**config.mk**
```make
export PLATFORM = asap7
export DESIGN_NAME = ebi_slave_ctrl_flat
export DESIGN_NICKNAME = d
export VERILOG_FILES = /design/src/rtl/ebi_pkg.sv /design/src/rtl/ebi_slave_ctrl_if.sv /design/src/rtl/ebi_sync2.sv /design/src/rtl/ebi_slave_ctrl.sv /design/src/flat_wrapper.sv
export SDC_FILE = /design/constraint.sdc
export NUM_CORES = 1
export LEC_CHECK = 0
export BUFFER_PORTS_ARGS = -buffer_cell BUFx2_ASAP7_75t_R
export CORE_ASPECT_RATIO = 1.1
export CORE_MARGIN = 2
export CORE_UTILIZATION = 61
export CORNER = BC
export DETAILED_ROUTE_END_ITERATION = 8
export PLACE_DENSITY = 0.93
export SETUP_SLACK_MARGIN = 50.0
export SLEW_MARGIN = 20
export SYNTH_ARGS = -nofsm -noshare
export SYNTH_HDL_FRONTEND = slang
export SYNTH_SLANG_ARGS = --single-unit
```
**constraint.sdc**
```tcl
# times in ps, capacitances in fF
create_clock -name clk_i -period 499 [get_ports clk_i]
set_clock_uncertainty 15 [all_clocks]
set_input_delay 24.95 -clock clk_i [delete_from_list [all_inputs] [get_ports clk_i]]
set_output_delay 24.95 -clock clk_i [all_outputs]
set_load 1 [all_outputs]
```
**src/rtl/ebi_pkg.sv**
```systemverilog
// Shared types and widths for the SAM9 EBI slave port controller.
package ebi_pkg;
  localparam int IDX_W  = 6;
  localparam int DATA_W = 16;
  localparam int ADDR_W = 25;

  typedef enum logic [2:0] {
    ST_IDLE,
    ST_RD,
    ST_WR,
    ST_WR_HOLD,
    ST_ERR
  } ebi_state_e;
endpackage

```
**src/rtl/ebi_slave_ctrl_if.sv**
```systemverilog
// EBI pad-side bundle: address, chip selects, strobes and IOBUF data/tristate.
interface ebi_slave_ctrl_if;
  import ebi_pkg::*;

  logic [ADDR_W-1:0] addr;
  logic [1:0]        cs;
  logic              rd;
  logic              wr;
  logic [DATA_W-1:0] din;
  logic [DATA_W-1:0] dout;
  logic              dout_t;

  modport slave  (input  addr, cs, rd, wr, din, output dout, dout_t);
  modport master (output addr, cs, rd, wr, din, input  dout, dout_t);
endinterface

```
**src/rtl/ebi_sync2.sv**
```systemverilog
// Two-flop synchroniser for one asynchronous control line.
module ebi_sync2 #(
  parameter logic RST_VAL = 1'b1
) (
  input  logic clk_i,
  input  logic rst_ni,
  input  logic d_i,
  output logic q_o
);
  logic meta_q;
  logic sync_q;

  always_ff @(posedge clk_i or negedge rst_ni) begin
    if (!rst_ni) begin
      meta_q <= RST_VAL;
      sync_q <= RST_VAL;
    end else begin
      meta_q <= d_i;
      sync_q <= meta_q;
    end
  end

  assign q_o = sync_q;
endmodule

```
**src/rtl/ebi_slave_ctrl.sv**
```systemverilog
// SAM9 SMC/EBI slave: synchronised strobe decode, transaction FSM and a
// register bank shared between the CPU bus and one internal writer.
module ebi_slave_ctrl
  import ebi_pkg::*;
#(
  parameter int                NREGS    = 8,
  parameter logic [DATA_W-1:0] ID_VALUE = 16'hB001,
  parameter int                ADDR_LSB = 1,
  parameter int                CS_SEL   = 0
) (
  input  logic                    clk_i,
  input  logic                    reset_i,
  ebi_slave_ctrl_if.slave         bus,
  input  logic                    usr_wr_req_i,
  input  logic [IDX_W-1:0]        usr_wr_idx_i,
  input  logic [DATA_W-1:0]       usr_wr_data_i,
  output logic                    usr_wr_ack_o,
  output logic                    bus_wr_stb_o,
  output logic [IDX_W-1:0]        bus_wr_idx_o,
  output logic [NREGS*DATA_W-1:0] regs_o,
  output logic                    proto_err_o
);
  logic cs_s, rd_s, wr_s;

  ebi_sync2 #(.RST_VAL(1'b1)) u_sync_cs (.clk_i(clk_i), .rst_ni(reset_i), .d_i(bus.cs[CS_SEL]), .q_o(cs_s));
  ebi_sync2 #(.RST_VAL(1'b1)) u_sync_rd (.clk_i(clk_i), .rst_ni(reset_i), .d_i(bus.rd), .q_o(rd_s));
  ebi_sync2 #(.RST_VAL(1'b1)) u_sync_wr (.clk_i(clk_i), .rst_ni(reset_i), .d_i(bus.wr), .q_o(wr_s));

  logic unused_bus_bits;
  assign unused_bus_bits = ^{bus.addr, bus.cs};

  ebi_state_e        state_q, state_d;
  logic [IDX_W-1:0]  idx_q, idx_d;
  logic [DATA_W-1:0] dout_q, dout_d;
  logic              dout_t_q, dout_t_d;
  logic              err_q, err_d;
  logic [DATA_W-1:0] regs_q [NREGS];
  logic [DATA_W-1:0] regs_d [NREGS];

  logic [IDX_W-1:0]  addr_idx;
  logic [DATA_W-1:0] rd_val;
  logic              bus_hit;
  logic              usr_ack;

  assign addr_idx = bus.addr[ADDR_LSB +: IDX_W];

  always_comb begin
    state_d  = state_q;
    idx_d    = idx_q;
    dout_d   = dout_q;
    dout_t_d = dout_t_q;
    err_d    = err_q;
    regs_d   = regs_q;
    rd_val   = '0;
    bus_hit  = 1'b0;
    usr_ack  = 1'b0;

    // Slot 0 holds the constant ID, so a uniform lookup covers reg 0 too.
    for (int k = 0; k < NREGS; k++) begin
      if (addr_idx == IDX_W'(k)) rd_val = regs_q[k];
    end

    case (state_q)
      ST_IDLE: begin
        idx_d = addr_idx;
        if (!cs_s) begin
          if (!rd_s && !wr_s) begin
            state_d = ST_ERR;
            err_d   = 1'b1;
          end else if (!rd_s) begin
            state_d  = ST_RD;
            dout_d   = rd_val;
            dout_t_d = 1'b0;
          end else if (!wr_s) begin
            state_d = ST_WR;
          end
        end
      end
      ST_RD: begin
        if (rd_s || cs_s) begin
          state_d  = ST_IDLE;
          dout_t_d = 1'b1;
        end
      end
      ST_WR: begin
        for (int k = 1; k < NREGS; k++) begin
          if (idx_q == IDX_W'(k)) begin
            regs_d[k] = bus.din;
            bus_hit   = 1'b1;
          end
        end
        state_d = ST_WR_HOLD;
      end
      ST_WR_HOLD: begin
        if (wr_s || cs_s) state_d = ST_IDLE;
      end
      ST_ERR: begin
        if (rd_s && wr_s) state_d = ST_IDLE;
      end
      default: state_d = ST_IDLE;
    endcase

    // Bus wins a same-register collision; the held request lands next cycle.
    usr_ack = usr_wr_req_i && !(state_q == ST_WR && usr_wr_idx_i == idx_q);
    if (usr_ack) begin
      for (int k = 1; k < NREGS; k++) begin
        if (usr_wr_idx_i == IDX_W'(k)) regs_d[k] = usr_wr_data_i;
      end
    end
  end

  always_ff @(posedge clk_i or negedge reset_i) begin
    if (!reset_i) begin
      state_q  <= ST_IDLE;
      idx_q    <= '0;
      dout_q   <= '0;
      dout_t_q <= 1'b1;
      err_q    <= 1'b0;
      regs_q[0] <= ID_VALUE;
      for (int k = 1; k < NREGS; k++) regs_q[k] <= '0;
    end else begin
      state_q  <= state_d;
      idx_q    <= idx_d;
      dout_q   <= dout_d;
      dout_t_q <= dout_t_d;
      err_q    <= err_d;
      for (int k = 0; k < NREGS; k++) regs_q[k] <= regs_d[k];
    end
  end

  for (genvar g = 0; g < NREGS; g++) begin : g_regs_o
    assign regs_o[g*DATA_W +: DATA_W] = regs_q[g];
  end

  assign bus.dout     = dout_q;
  assign bus.dout_t   = dout_t_q;
  assign usr_wr_ack_o = usr_ack;
  assign bus_wr_stb_o = bus_hit;
  assign bus_wr_idx_o = idx_q;
  assign proto_err_o  = err_q;
endmodule

```
**src/flat_wrapper.sv**
```systemverilog
// flat-port wrapper written by rule: the top's interface ports become plain ports
module ebi_slave_ctrl_flat import ebi_pkg::*;
#(
  parameter int                NREGS    = 8,
  parameter logic [DATA_W-1:0] ID_VALUE = 16'hB001,
  parameter int                ADDR_LSB = 1,
  parameter int                CS_SEL   = 0
)
  (clk_i, reset_i, usr_wr_req_i, usr_wr_idx_i, usr_wr_data_i, usr_wr_ack_o, bus_wr_stb_o, bus_wr_idx_o, regs_o, proto_err_o, bus_addr, bus_cs, bus_rd, bus_wr, bus_din, bus_dout, bus_dout_t);
  ebi_slave_ctrl_if bus_i ();
  input  logic clk_i;
  input  logic reset_i;
  input  logic usr_wr_req_i;
  input  logic [IDX_W-1:0] usr_wr_idx_i;
  input  logic [DATA_W-1:0] usr_wr_data_i;
  output logic usr_wr_ack_o;
  output logic bus_wr_stb_o;
  output logic [IDX_W-1:0] bus_wr_idx_o;
  output logic [NREGS*DATA_W-1:0] regs_o;
  output logic proto_err_o;
  input wire logic [$bits(bus_i.addr)-1:0] bus_addr;
  input wire logic [$bits(bus_i.cs)-1:0] bus_cs;
  input wire logic [$bits(bus_i.rd)-1:0] bus_rd;
  input wire logic [$bits(bus_i.wr)-1:0] bus_wr;
  input wire logic [$bits(bus_i.din)-1:0] bus_din;
  output wire logic [$bits(bus_i.dout)-1:0] bus_dout;
  output wire logic [$bits(bus_i.dout_t)-1:0] bus_dout_t;
  assign bus_i.addr = bus_addr;
  assign bus_i.cs = bus_cs;
  assign bus_i.rd = bus_rd;
  assign bus_i.wr = bus_wr;
  assign bus_i.din = bus_din;
  assign bus_dout = bus_i.dout;
  assign bus_dout_t = bus_i.dout_t;
  ebi_slave_ctrl #(.NREGS(NREGS), .ID_VALUE(ID_VALUE), .ADDR_LSB(ADDR_LSB), .CS_SEL(CS_SEL)) u_core (.clk_i(clk_i), .reset_i(reset_i), .bus(bus_i), .usr_wr_req_i(usr_wr_req_i), .usr_wr_idx_i(usr_wr_idx_i), .usr_wr_data_i(usr_wr_data_i), .usr_wr_ack_o(usr_wr_ack_o), .bus_wr_stb_o(bus_wr_stb_o), .bus_wr_idx_o(bus_wr_idx_o), .regs_o(regs_o), .proto_err_o(proto_err_o));
endmodule
```
==> results of run 1 <==
## path summary, 6_finish.rpt
check | depth (start not counted) | endpoint | slack (ps) | startpoint
max | 6 | u_core.regs_o[62] | 121 | u_core.bus_wr_idx_o[5]
min | 5 | u_core.bus_wr_idx_o[2] | 1 | bus_addr[3]
max reg2reg | 6 | u_core.regs_o[62] | 121 | u_core.bus_wr_idx_o[5]
min reg2reg | 1 | u_core.u_sync_rd.q_o | 16 | u_core.u_sync_rd.meta_q
max in group asynchronous | 5 | u_core.regs_o[16] | 398 | reset_i
min in group asynchronous | 5 | u_core.u_sync_rd.q_o | 2 | reset_i
## worst max-delay path, delay by kind of cell, from the launching register on
family,cells,cell delay [ps]
simple gates,3,209
flops,1,60
compound gates,2,51
buf+inv,1,13
## layout make-up
type / instances / area [um^2] / area share, %
multi-input cells: 588 / 65.7 / 39.0
flip-flops and latches: 145 / 55.0 / 32.6
repair buffers: 347 / 25.8 / 15.3
clock buffers: 21 / 4.24 / 2.51
well taps: 114 / 3.32 / 1.97
tie cells: 161 / 7.04 / 4.17
clock inverters: 11 / 0.919 / 0.544
inverters: 151 / 6.68 / 3.96
## cell usage in the layout (no fill, tap or decap), types with 15 or more instances in the layout
master and n:
OR3x1 92, OAI21x1 49, OA21x2 147, OA22x2 33
AO221x1 46, AND3x1 28, AND4x1 25, DFFASRHQNx1 145
AO22x1 48, TIEHIx1 149, BUFx10 16, BUFx2 339
INVx1 147, OA211x2 15
## power by group
group          total (uW)  switching [uW]  internal (uW)
Combinational        1310             604            708
Clock                 442             191            251
Sequential            936             202            734
## metrics by stage
stage	total power [uW]	hold WS, ps	worst slack [ps]	cell area [um^2]
detailed placement	2150	11.3	156	152
global placement	2120	11.0	156	152
global route	2760	0.121	121	169
CTS	2660	0.00122	141	168
finish	2690	1.32	121	169
floorplan	1790	-15.8	266	142
## kinds of logic (layout without fill, tap and decap cells)
group	after synthesis	after routing	share of synthesized area (%)
AO/OA/AOI/OAI	380	380	33.9
XOR/XNOR	7	7	0.851
flip-flops	145	145	40.6
AND/OR/NAND/NOR	201	201	13.8
buffers and inverters	250	530	10.7
other	2	161	0.0647
## flip-flops by register name, summed over array words and instances (netlist names)
register,count
u_core.bus.dout,16
u_core.bus.dout_t,1
u_core.bus_wr_idx_o,6
u_core.proto_err_o,1
u_core.regs_o,112
u_core.state_q,3
u_core.u_sync_cs.meta_q,1
u_core.u_sync_cs.q_o,1
u_core.u_sync_rd.meta_q,1
u_core.u_sync_rd.q_o,1
u_core.u_sync_wr.meta_q,1
u_core.u_sync_wr.q_o,1
## layer usage
layer,vias to the layer above,wire (um),track usage [%]
M1,4210,-,-
M2,6613,1090,30.5
M3,1804,2270,31.6
M4,261,936,5.56
M5,6,236,4.27
M6,2,0,0
M7,-,4,0.142
## cell usage after synthesis (12+ instances only)
| master | instances | area share (%) |
|---|---|---|
| BUFx3 | 12 | 0.78 |
| OA22x2 | 33 | 3.6 |
| OA211x2 | 15 | 1.3 |
| AO22x1 | 48 | 4.7 |
| AND4x1 | 25 | 1.9 |
| AO221x1 | 46 | 5.0 |
| OAI21x1 | 49 | 4.2 |
| OR3x1 | 93 | 6.0 |
| OA21x2 | 147 | 11 |
| OR2x2 | 12 | 0.78 |
| DFFASRHQNx1 | 145 | 41 |
| AND3x1 | 28 | 1.8 |
| BUFx2 | 80 | 4.3 |
| INVx1 | 147 | 4.8 |
| AO21x1 | 14 | 0.91 |
==> load_flow_metrics.sql, run 1 <==
INSERT INTO impl_metrics (metric_group, metric, value, unit) VALUES
('clock_network', 'root_buffer', 'BUFx4', ''),
('routing', 'drt-initial-drc-count', '415', ''),
('clock_network', 'number_of_cells_upsized_or_downsized_after_cts', '0', ''),
('grt', 'grt_first_pass_wirelength', '6.57', 'mm'),
('yosys', 'post_synth_instance_area', '135', 'um^2'),
('grt', 'grt_pass1_vias', '11100', ''),
('routing', 'antenna_viol_nets_final', '0', ''),
('finish', 'antenna_cells', '0', ''),
('place', 'post-dp-hpwl', '2.92', 'mm'),
('worst_setup_path', 'worst_path_most_repeated_cell', 'NAND2x1', ''),
('floorplanning', 'fp.dieArea', '357', 'um^2'),
('sta', 'drv_slew', '0', ''),
('routing', 'detail_route.vias_per_cell', '8.38', ''),
('sta', 'grt_setup_unrepaired', 'false', ''),
('floorplanning', 'chipWidth', '18.2', 'um'),
('sta', 'worst_pin_slew', '237', 'ps'),
('worst_setup_path', 'worst_ep_arrival_time', '411', 'ps'),
('yosys', 'dominantRegCellSynth', 'DFFASRHQNx1', ''),
('grt', 'globalRouteTotalUtil', '14.8', '%'),
('worst_setup_path', 'worst_ep_required_time', '533', 'ps'),
('clock_network', 'cts-buffers-inserted', '17', ''),
('sta', 'period_share', '75.7', '%'),
('clock_network', 'deepest_level_of_the_cts_h_tree', '4', ''),
('place', 'numPlacedInstances', '1351', ''),
('worst_setup_path', 'timing.setup.critical_path_class', 'flop to flop', ''),
('routing', 'wl_per_cell', '2.95', 'um'),
('worst_setup_path', 'kind_of_end_point_of_the_critical_path', 'flop', ''),
('grt', 'grt.overflow.total', '0', ''),
('clock_network', 'postCtsHoldBufs', '153', ''),
('clock_network', 'clock_tree.buffer_depth', '2', ''),
('place', 'gpl.final_weighted_congestion', '0.601', ''),
('finish', 'final_cell_count_no_fill', '1538', ''),
('floorplanning', 'initial_utilization', '62.4', '%'),
('worst_setup_path', 'crit_path_cell_trace', 'NAND2x1, NOR2x1, NAND2x1, AO221x1, OA21x2, BUFx2', ''),
('routing', 'drt_first_pass_iters', '5', ''),
('finish', 'share_of_cells_above_drive_strength_1', '43.5', '%'),
('min_path', 'worst_min_delay_path_category', 'input pin to flop', ''),
('routing', 'drt_drc', '0', ''),
('routing', 'via_count', '12900', ''),
('finish', 'n_fill_cell', '965', ''),
('finish', 'design.final.nets', '1481', ''),
('sta', 'finalHoldViolations', '0', ''),
('sta', 'setup_viol', '0', ''),
('power', 'power.density', '15900', 'mW/mm^2'),
('job', 'drv.max_cap_violation_count', '0', ''),
('clock_network', 'tritoncts', 'done', ''),
('sta', 'post_layout_min_period', '378', 'ps'),
('yosys', 'yosysWarnings', '1', ''),
('worst_setup_path', 'cp_max_fo', '33', ''),
('clock_network', 'clkTransAtPathRegs', '12', 'ps'),
('floorplanning', 'core', '217', 'um^2'),
('clock_network', 'worstSkewPairLatency', '64', 'ps'),
('finish', 'finalCoreUtilization', '77.8', '%'),
('worst_setup_path', 'crit_path_top_delay_cell', 'NAND2x1', ''),
('yosys', 'post_synth.cell_area_avg', '0.137', 'um^2'),
('floorplanning', 'rows', '57', ''),
('yosys', 'synth_seq_area_share', '40.6', '%'),
('clock_network', 'tritoncts_num_sinks', '145', ''),
('power', 'power.static_leakage', '0.0778', 'uW'),
('sta', 'max-slew-margin-rel', '26.0', '%'),
('worst_setup_path', 'setup.worst_path.start_class', 'flop', ''),
('yosys', 'synthesis_stage_register_bit_count', '145', ''),
('yosys', 'netlist_instances', '985', ''),
('clock_network', 'post_cts.repair.setup_buffers', '0', ''),
('finish', 'syn_to_final_growth', '24.7', '%'),
('power', 'worst_ir_drop_vdd', '4.98', 'mV'),
('worst_setup_path', 'slowest_stage_delay_on_critical_path', '94', 'ps'),
('outcome', 'status', 'completed', ''),
('floorplanning', 'die-height', '19.6', 'um'),
('floorplanning', 'num_io_pins', '224', ''),
('grt', 'pin_count_of_the_biggest_net_entering_global_routing', '65', ''),
('yosys', 'synth_cell_type_count', '39', ''),
('sta', 'totalNegativeSetupSlack', '0', 'ps'),
('sta', 'fmax', '2650', 'MHz'),
('yosys', 'ys_async_sr_fraction', '100', '%'),
('routing', 'postRouteWirelength', '4.53', 'mm'),
('place', 'io_buffer_count', '187', '');
Power figures use the tool's default switching activity.
==> inputs of run 2 (changes only) <==
CORE_UTILIZATION = 56   (was 61)
PLACE_DENSITY = 0.87   (was 0.93)
clock period = 380 ps   (was 499 ps; I/O delays follow)
==> load_flow_metrics.sql, run 2 (synthesis gave the netlist of run 1 again) <==
INSERT INTO impl_metrics (metric_group, metric, value, unit) VALUES
('sta', 'fmax', '3050', 'MHz'),
('floorplanning', 'core', '235', 'um^2'),
('sta', 'max-slew-margin-rel', '25.7', '%'),
('clock_network', 'cts-buffers-inserted', '17', ''),
('min_path', 'hold_path.startpoint', 'bus_din[3]', ''),
('routing', 'drt_first_pass_iters', '4', ''),
('worst_setup_path', 'kind_of_end_point_of_the_critical_path', 'flop', ''),
('worst_setup_path', 'worst_case_reg_to_reg_path_depth', '6', ''),
('outcome', 'status', 'completed', ''),
('finish', 'largest_register_ff_count', '112', ''),
('grt', 'grt_first_pass_wirelength', '6.71', 'mm'),
('finish', 'final_cell_count_no_fill', '1568', ''),
('finish', 'antenna_cells', '0', ''),
('place', 'post-dp-hpwl', '3.03', 'mm'),
('finish', 'mostFrequentLayoutCell', 'BUFx2', ''),
('worst_setup_path', 'cp_max_fo', '23', ''),
('finish', 'layout_common_cells', 'BUFx2 (356), TIEHIx1 (149), INVx1 (147), OA21x2 (147), DFFASRHQNx1 (145)', ''),
('clock_network', 'clkTransAtPathRegs', '13', 'ps'),
('power', 'pwr-share-seq', '34.8', '%'),
('place', 'gpl.final_weighted_congestion', '0.596', ''),
('routing', 'antenna_viol_nets_final', '0', ''),
('worst_setup_path', 'timing.reg2reg.setup_slack', '53', 'ps'),
('sta', 'setup_viol', '0', ''),
('floorplanning', 'initial_utilization', '57.6', '%'),
('clock_network', 'deepest_level_of_the_cts_h_tree', '4', ''),
('routing', 'wire_length_on_m3', '2.35', 'mm'),
('place', 'io_buffer_count', '187', ''),
('routing', 'drt-initial-drc-count', '486', ''),
('sta', 'finalHoldViolations', '0', ''),
('min_path', 'whs_path_depth', '5', ''),
('worst_setup_path', 'worst_ep_required_time', '413', 'ps'),
('sta', 'post_layout_min_period', '327', 'ps'),
('min_path', 'worst_min_delay_path_category', 'input pin to flop', ''),
('grt', 'pin_count_of_the_biggest_net_entering_global_routing', '63', ''),
('sta', 'worst_pin_slew', '238', 'ps'),
('finish', 'share_of_cells_above_drive_strength_1', '44.6', '%'),
('routing', 'detail_route.vias_per_cell', '8.20', ''),
('finish', 'syn_to_final_growth', '26.4', '%'),
('power', 'net-switching-power', '1300', 'uW'),
('routing', 'wl_per_cell', '2.95', 'um'),
('routing', 'route.layer.m2.wl', '1.15', 'mm'),
('place', 'numPlacedInstances', '1368', ''),
('power', 'power.density', '20900', 'mW/mm^2'),
('power', 'combPwrFrac', '48.3', '%'),
('clock_network', 'tritoncts', 'done', ''),
('clock_network', 'root_buffer', 'BUFx4', ''),
('worst_setup_path', 'timing.setup.critical_path_class', 'flop to flop', ''),
('clock_network', 'clock_tree.buffer_depth', '2', ''),
('routing', 'via_count', '12900', ''),
('sta', 'totalNegativeSetupSlack', '0', 'ps'),
('floorplanning', 'fp.dieArea', '382', 'um^2'),
('routing', 'detailroute.wirelength.m4', '861', 'um'),
('grt', 'globalRouteTotalUtil', '14.0', '%'),
('floorplanning', 'chipWidth', '18.8', 'um'),
('worst_setup_path', 'worst_ep_arrival_time', '361', 'ps'),
('power', 'clockPowerShare', '16.9', '%'),
('power', 'worst_ir_drop_vdd', '6.24', 'mV'),
('worst_setup_path', 'timing.rr.end', 'u_core.regs_o[36]', ''),
('worst_setup_path', 'timing.rr.start', 'u_core.bus_wr_idx_o[1]', ''),
('power', 'power.share.switching', '36.5', '%'),
('grt', 'grt_pass1_vias', '11200', ''),
('clock_network', 'post_cts.repair.setup_buffers', '0', ''),
('grt', 'grt.overflow.total', '0', ''),
('sta', 'drv_slew', '0', ''),
('power', 'power.static_leakage', '0.0793', 'uW'),
('floorplanning', 'die-height', '20.3', 'um'),
('power', 'cellInternalPower', '2270', 'uW'),
('min_path', 'worst_hold_path.endpoint', 'u_core.regs_o[99]', ''),
('floorplanning', 'num_io_pins', '224', ''),
('routing', 'postRouteWirelength', '4.63', 'mm'),
('clock_network', 'worstSkewPairLatency', '64', 'ps'),
('floorplanning', 'rows', '59', ''),
('worst_setup_path', 'setup.worst_path.start_class', 'flop', ''),
('sta', 'grt_setup_unrepaired', 'false', ''),
('sta', 'period_share', '86.2', '%'),
('job', 'drv.max_cap_violation_count', '0', ''),
('finish', 'design.final.nets', '1507', ''),
('clock_network', 'tritoncts_num_sinks', '145', ''),
('place', 'dp_worst_setup_slack', '79.8', 'ps'),
('sta', 'setup_slack', '52.6', 'ps'),
('routing', 'drt_drc', '0', '');
==> run 2: cell types whose count changed in the layout (fill, tap and decap cells not counted), moves of 2 or more <==
cell,previous run,this run
BUFx8,1,4
BUFx3,6,16
INVx4,2,0
BUFx6f,0,3
BUFx2,339,356
INVx3,7,5
==> run 2: worst max path at each step <==
stage,start,depth (start not counted),end,slack (ps)
2_1_floorplan,u_core.bus_wr_idx_o[5],6,u_core.regs_o[85],147
3_3_place_gp,u_core.bus_wr_idx_o[1],5,u_core.regs_o[103],80
3_5_place_dp,u_core.bus_wr_idx_o[1],5,u_core.regs_o[33],80
4_1_cts,u_core.bus_wr_idx_o[1],6,u_core.regs_o[108],64
5_1_grt,u_core.bus_wr_idx_o[1],6,u_core.regs_o[37],51
6_report,u_core.bus_wr_idx_o[1],6,u_core.regs_o[36],53
==> run 2: power groups by stage <==
stage               clock network (uW)  logic, uW  registers (uW)
floorplan                            0       1180            1180
global placement                     0       1570            1240
detailed placement                   0       1590            1250
CTS                                596       1710            1230
global route                       614       1800            1250
finish                             601       1730            1240
==> run 2: area by class of cell <==
type / instances / area [um^2]
tie: 161 / 7.04
tap: 118 / 3.44
timing repair buffer: 373 / 27.6
fill: 1115 / 63.9
clock buffer: 26 / 4.91
inverter: 151 / 6.68
multi-input combinational: 588 / 65.8
clock inverter: 6 / 0.496
sequential: 145 / 55.0
==> run 2: timing repair <==
item / CTS / global route
gates resized for setup: 0 / 1
endpoints found under the setup margin: 0 / 1
hold buffers: 165 / 3
hold endpoints to repair: 190 / 5
==> run 2: through the flow <==
stage / total power [uW] / utilization (%) / cell area (um^2) / hold slack [ps]
6_report: 3570 / 72.8 / 171 / 0.399
4_1_cts: 3540 / 72.7 / 171 / 0.0377
3_3_place_gp: 2810 / 65.3 / 153 / 5.12
5_1_grt: 3660 / 72.8 / 171 / 0.130
2_1_floorplan: 2350 / - / 142 / -21.8
3_5_place_dp: 2830 / 65.3 / 153 / 5.14
==> run 2: routing by layer <==
metal  GRT usage [%]  up-vias  part of all wire, %
M4              5.20      250                   19
M7                 0        -                    0
M5              4.63        2                  5.8
M3              30.8     1669                   51
M2              27.6     6677                   25
M1                 -     4263                    -
M6                 0        0                    0
==> run 2: critical path, stage by stage (launching register included) <==
cell and delay, ps:
DFFASRHQNx1 76, XNOR2x2 38, OR3x1 28, OA31x2 38
NAND2x1 63, OA21x2 29, BUFx2 13
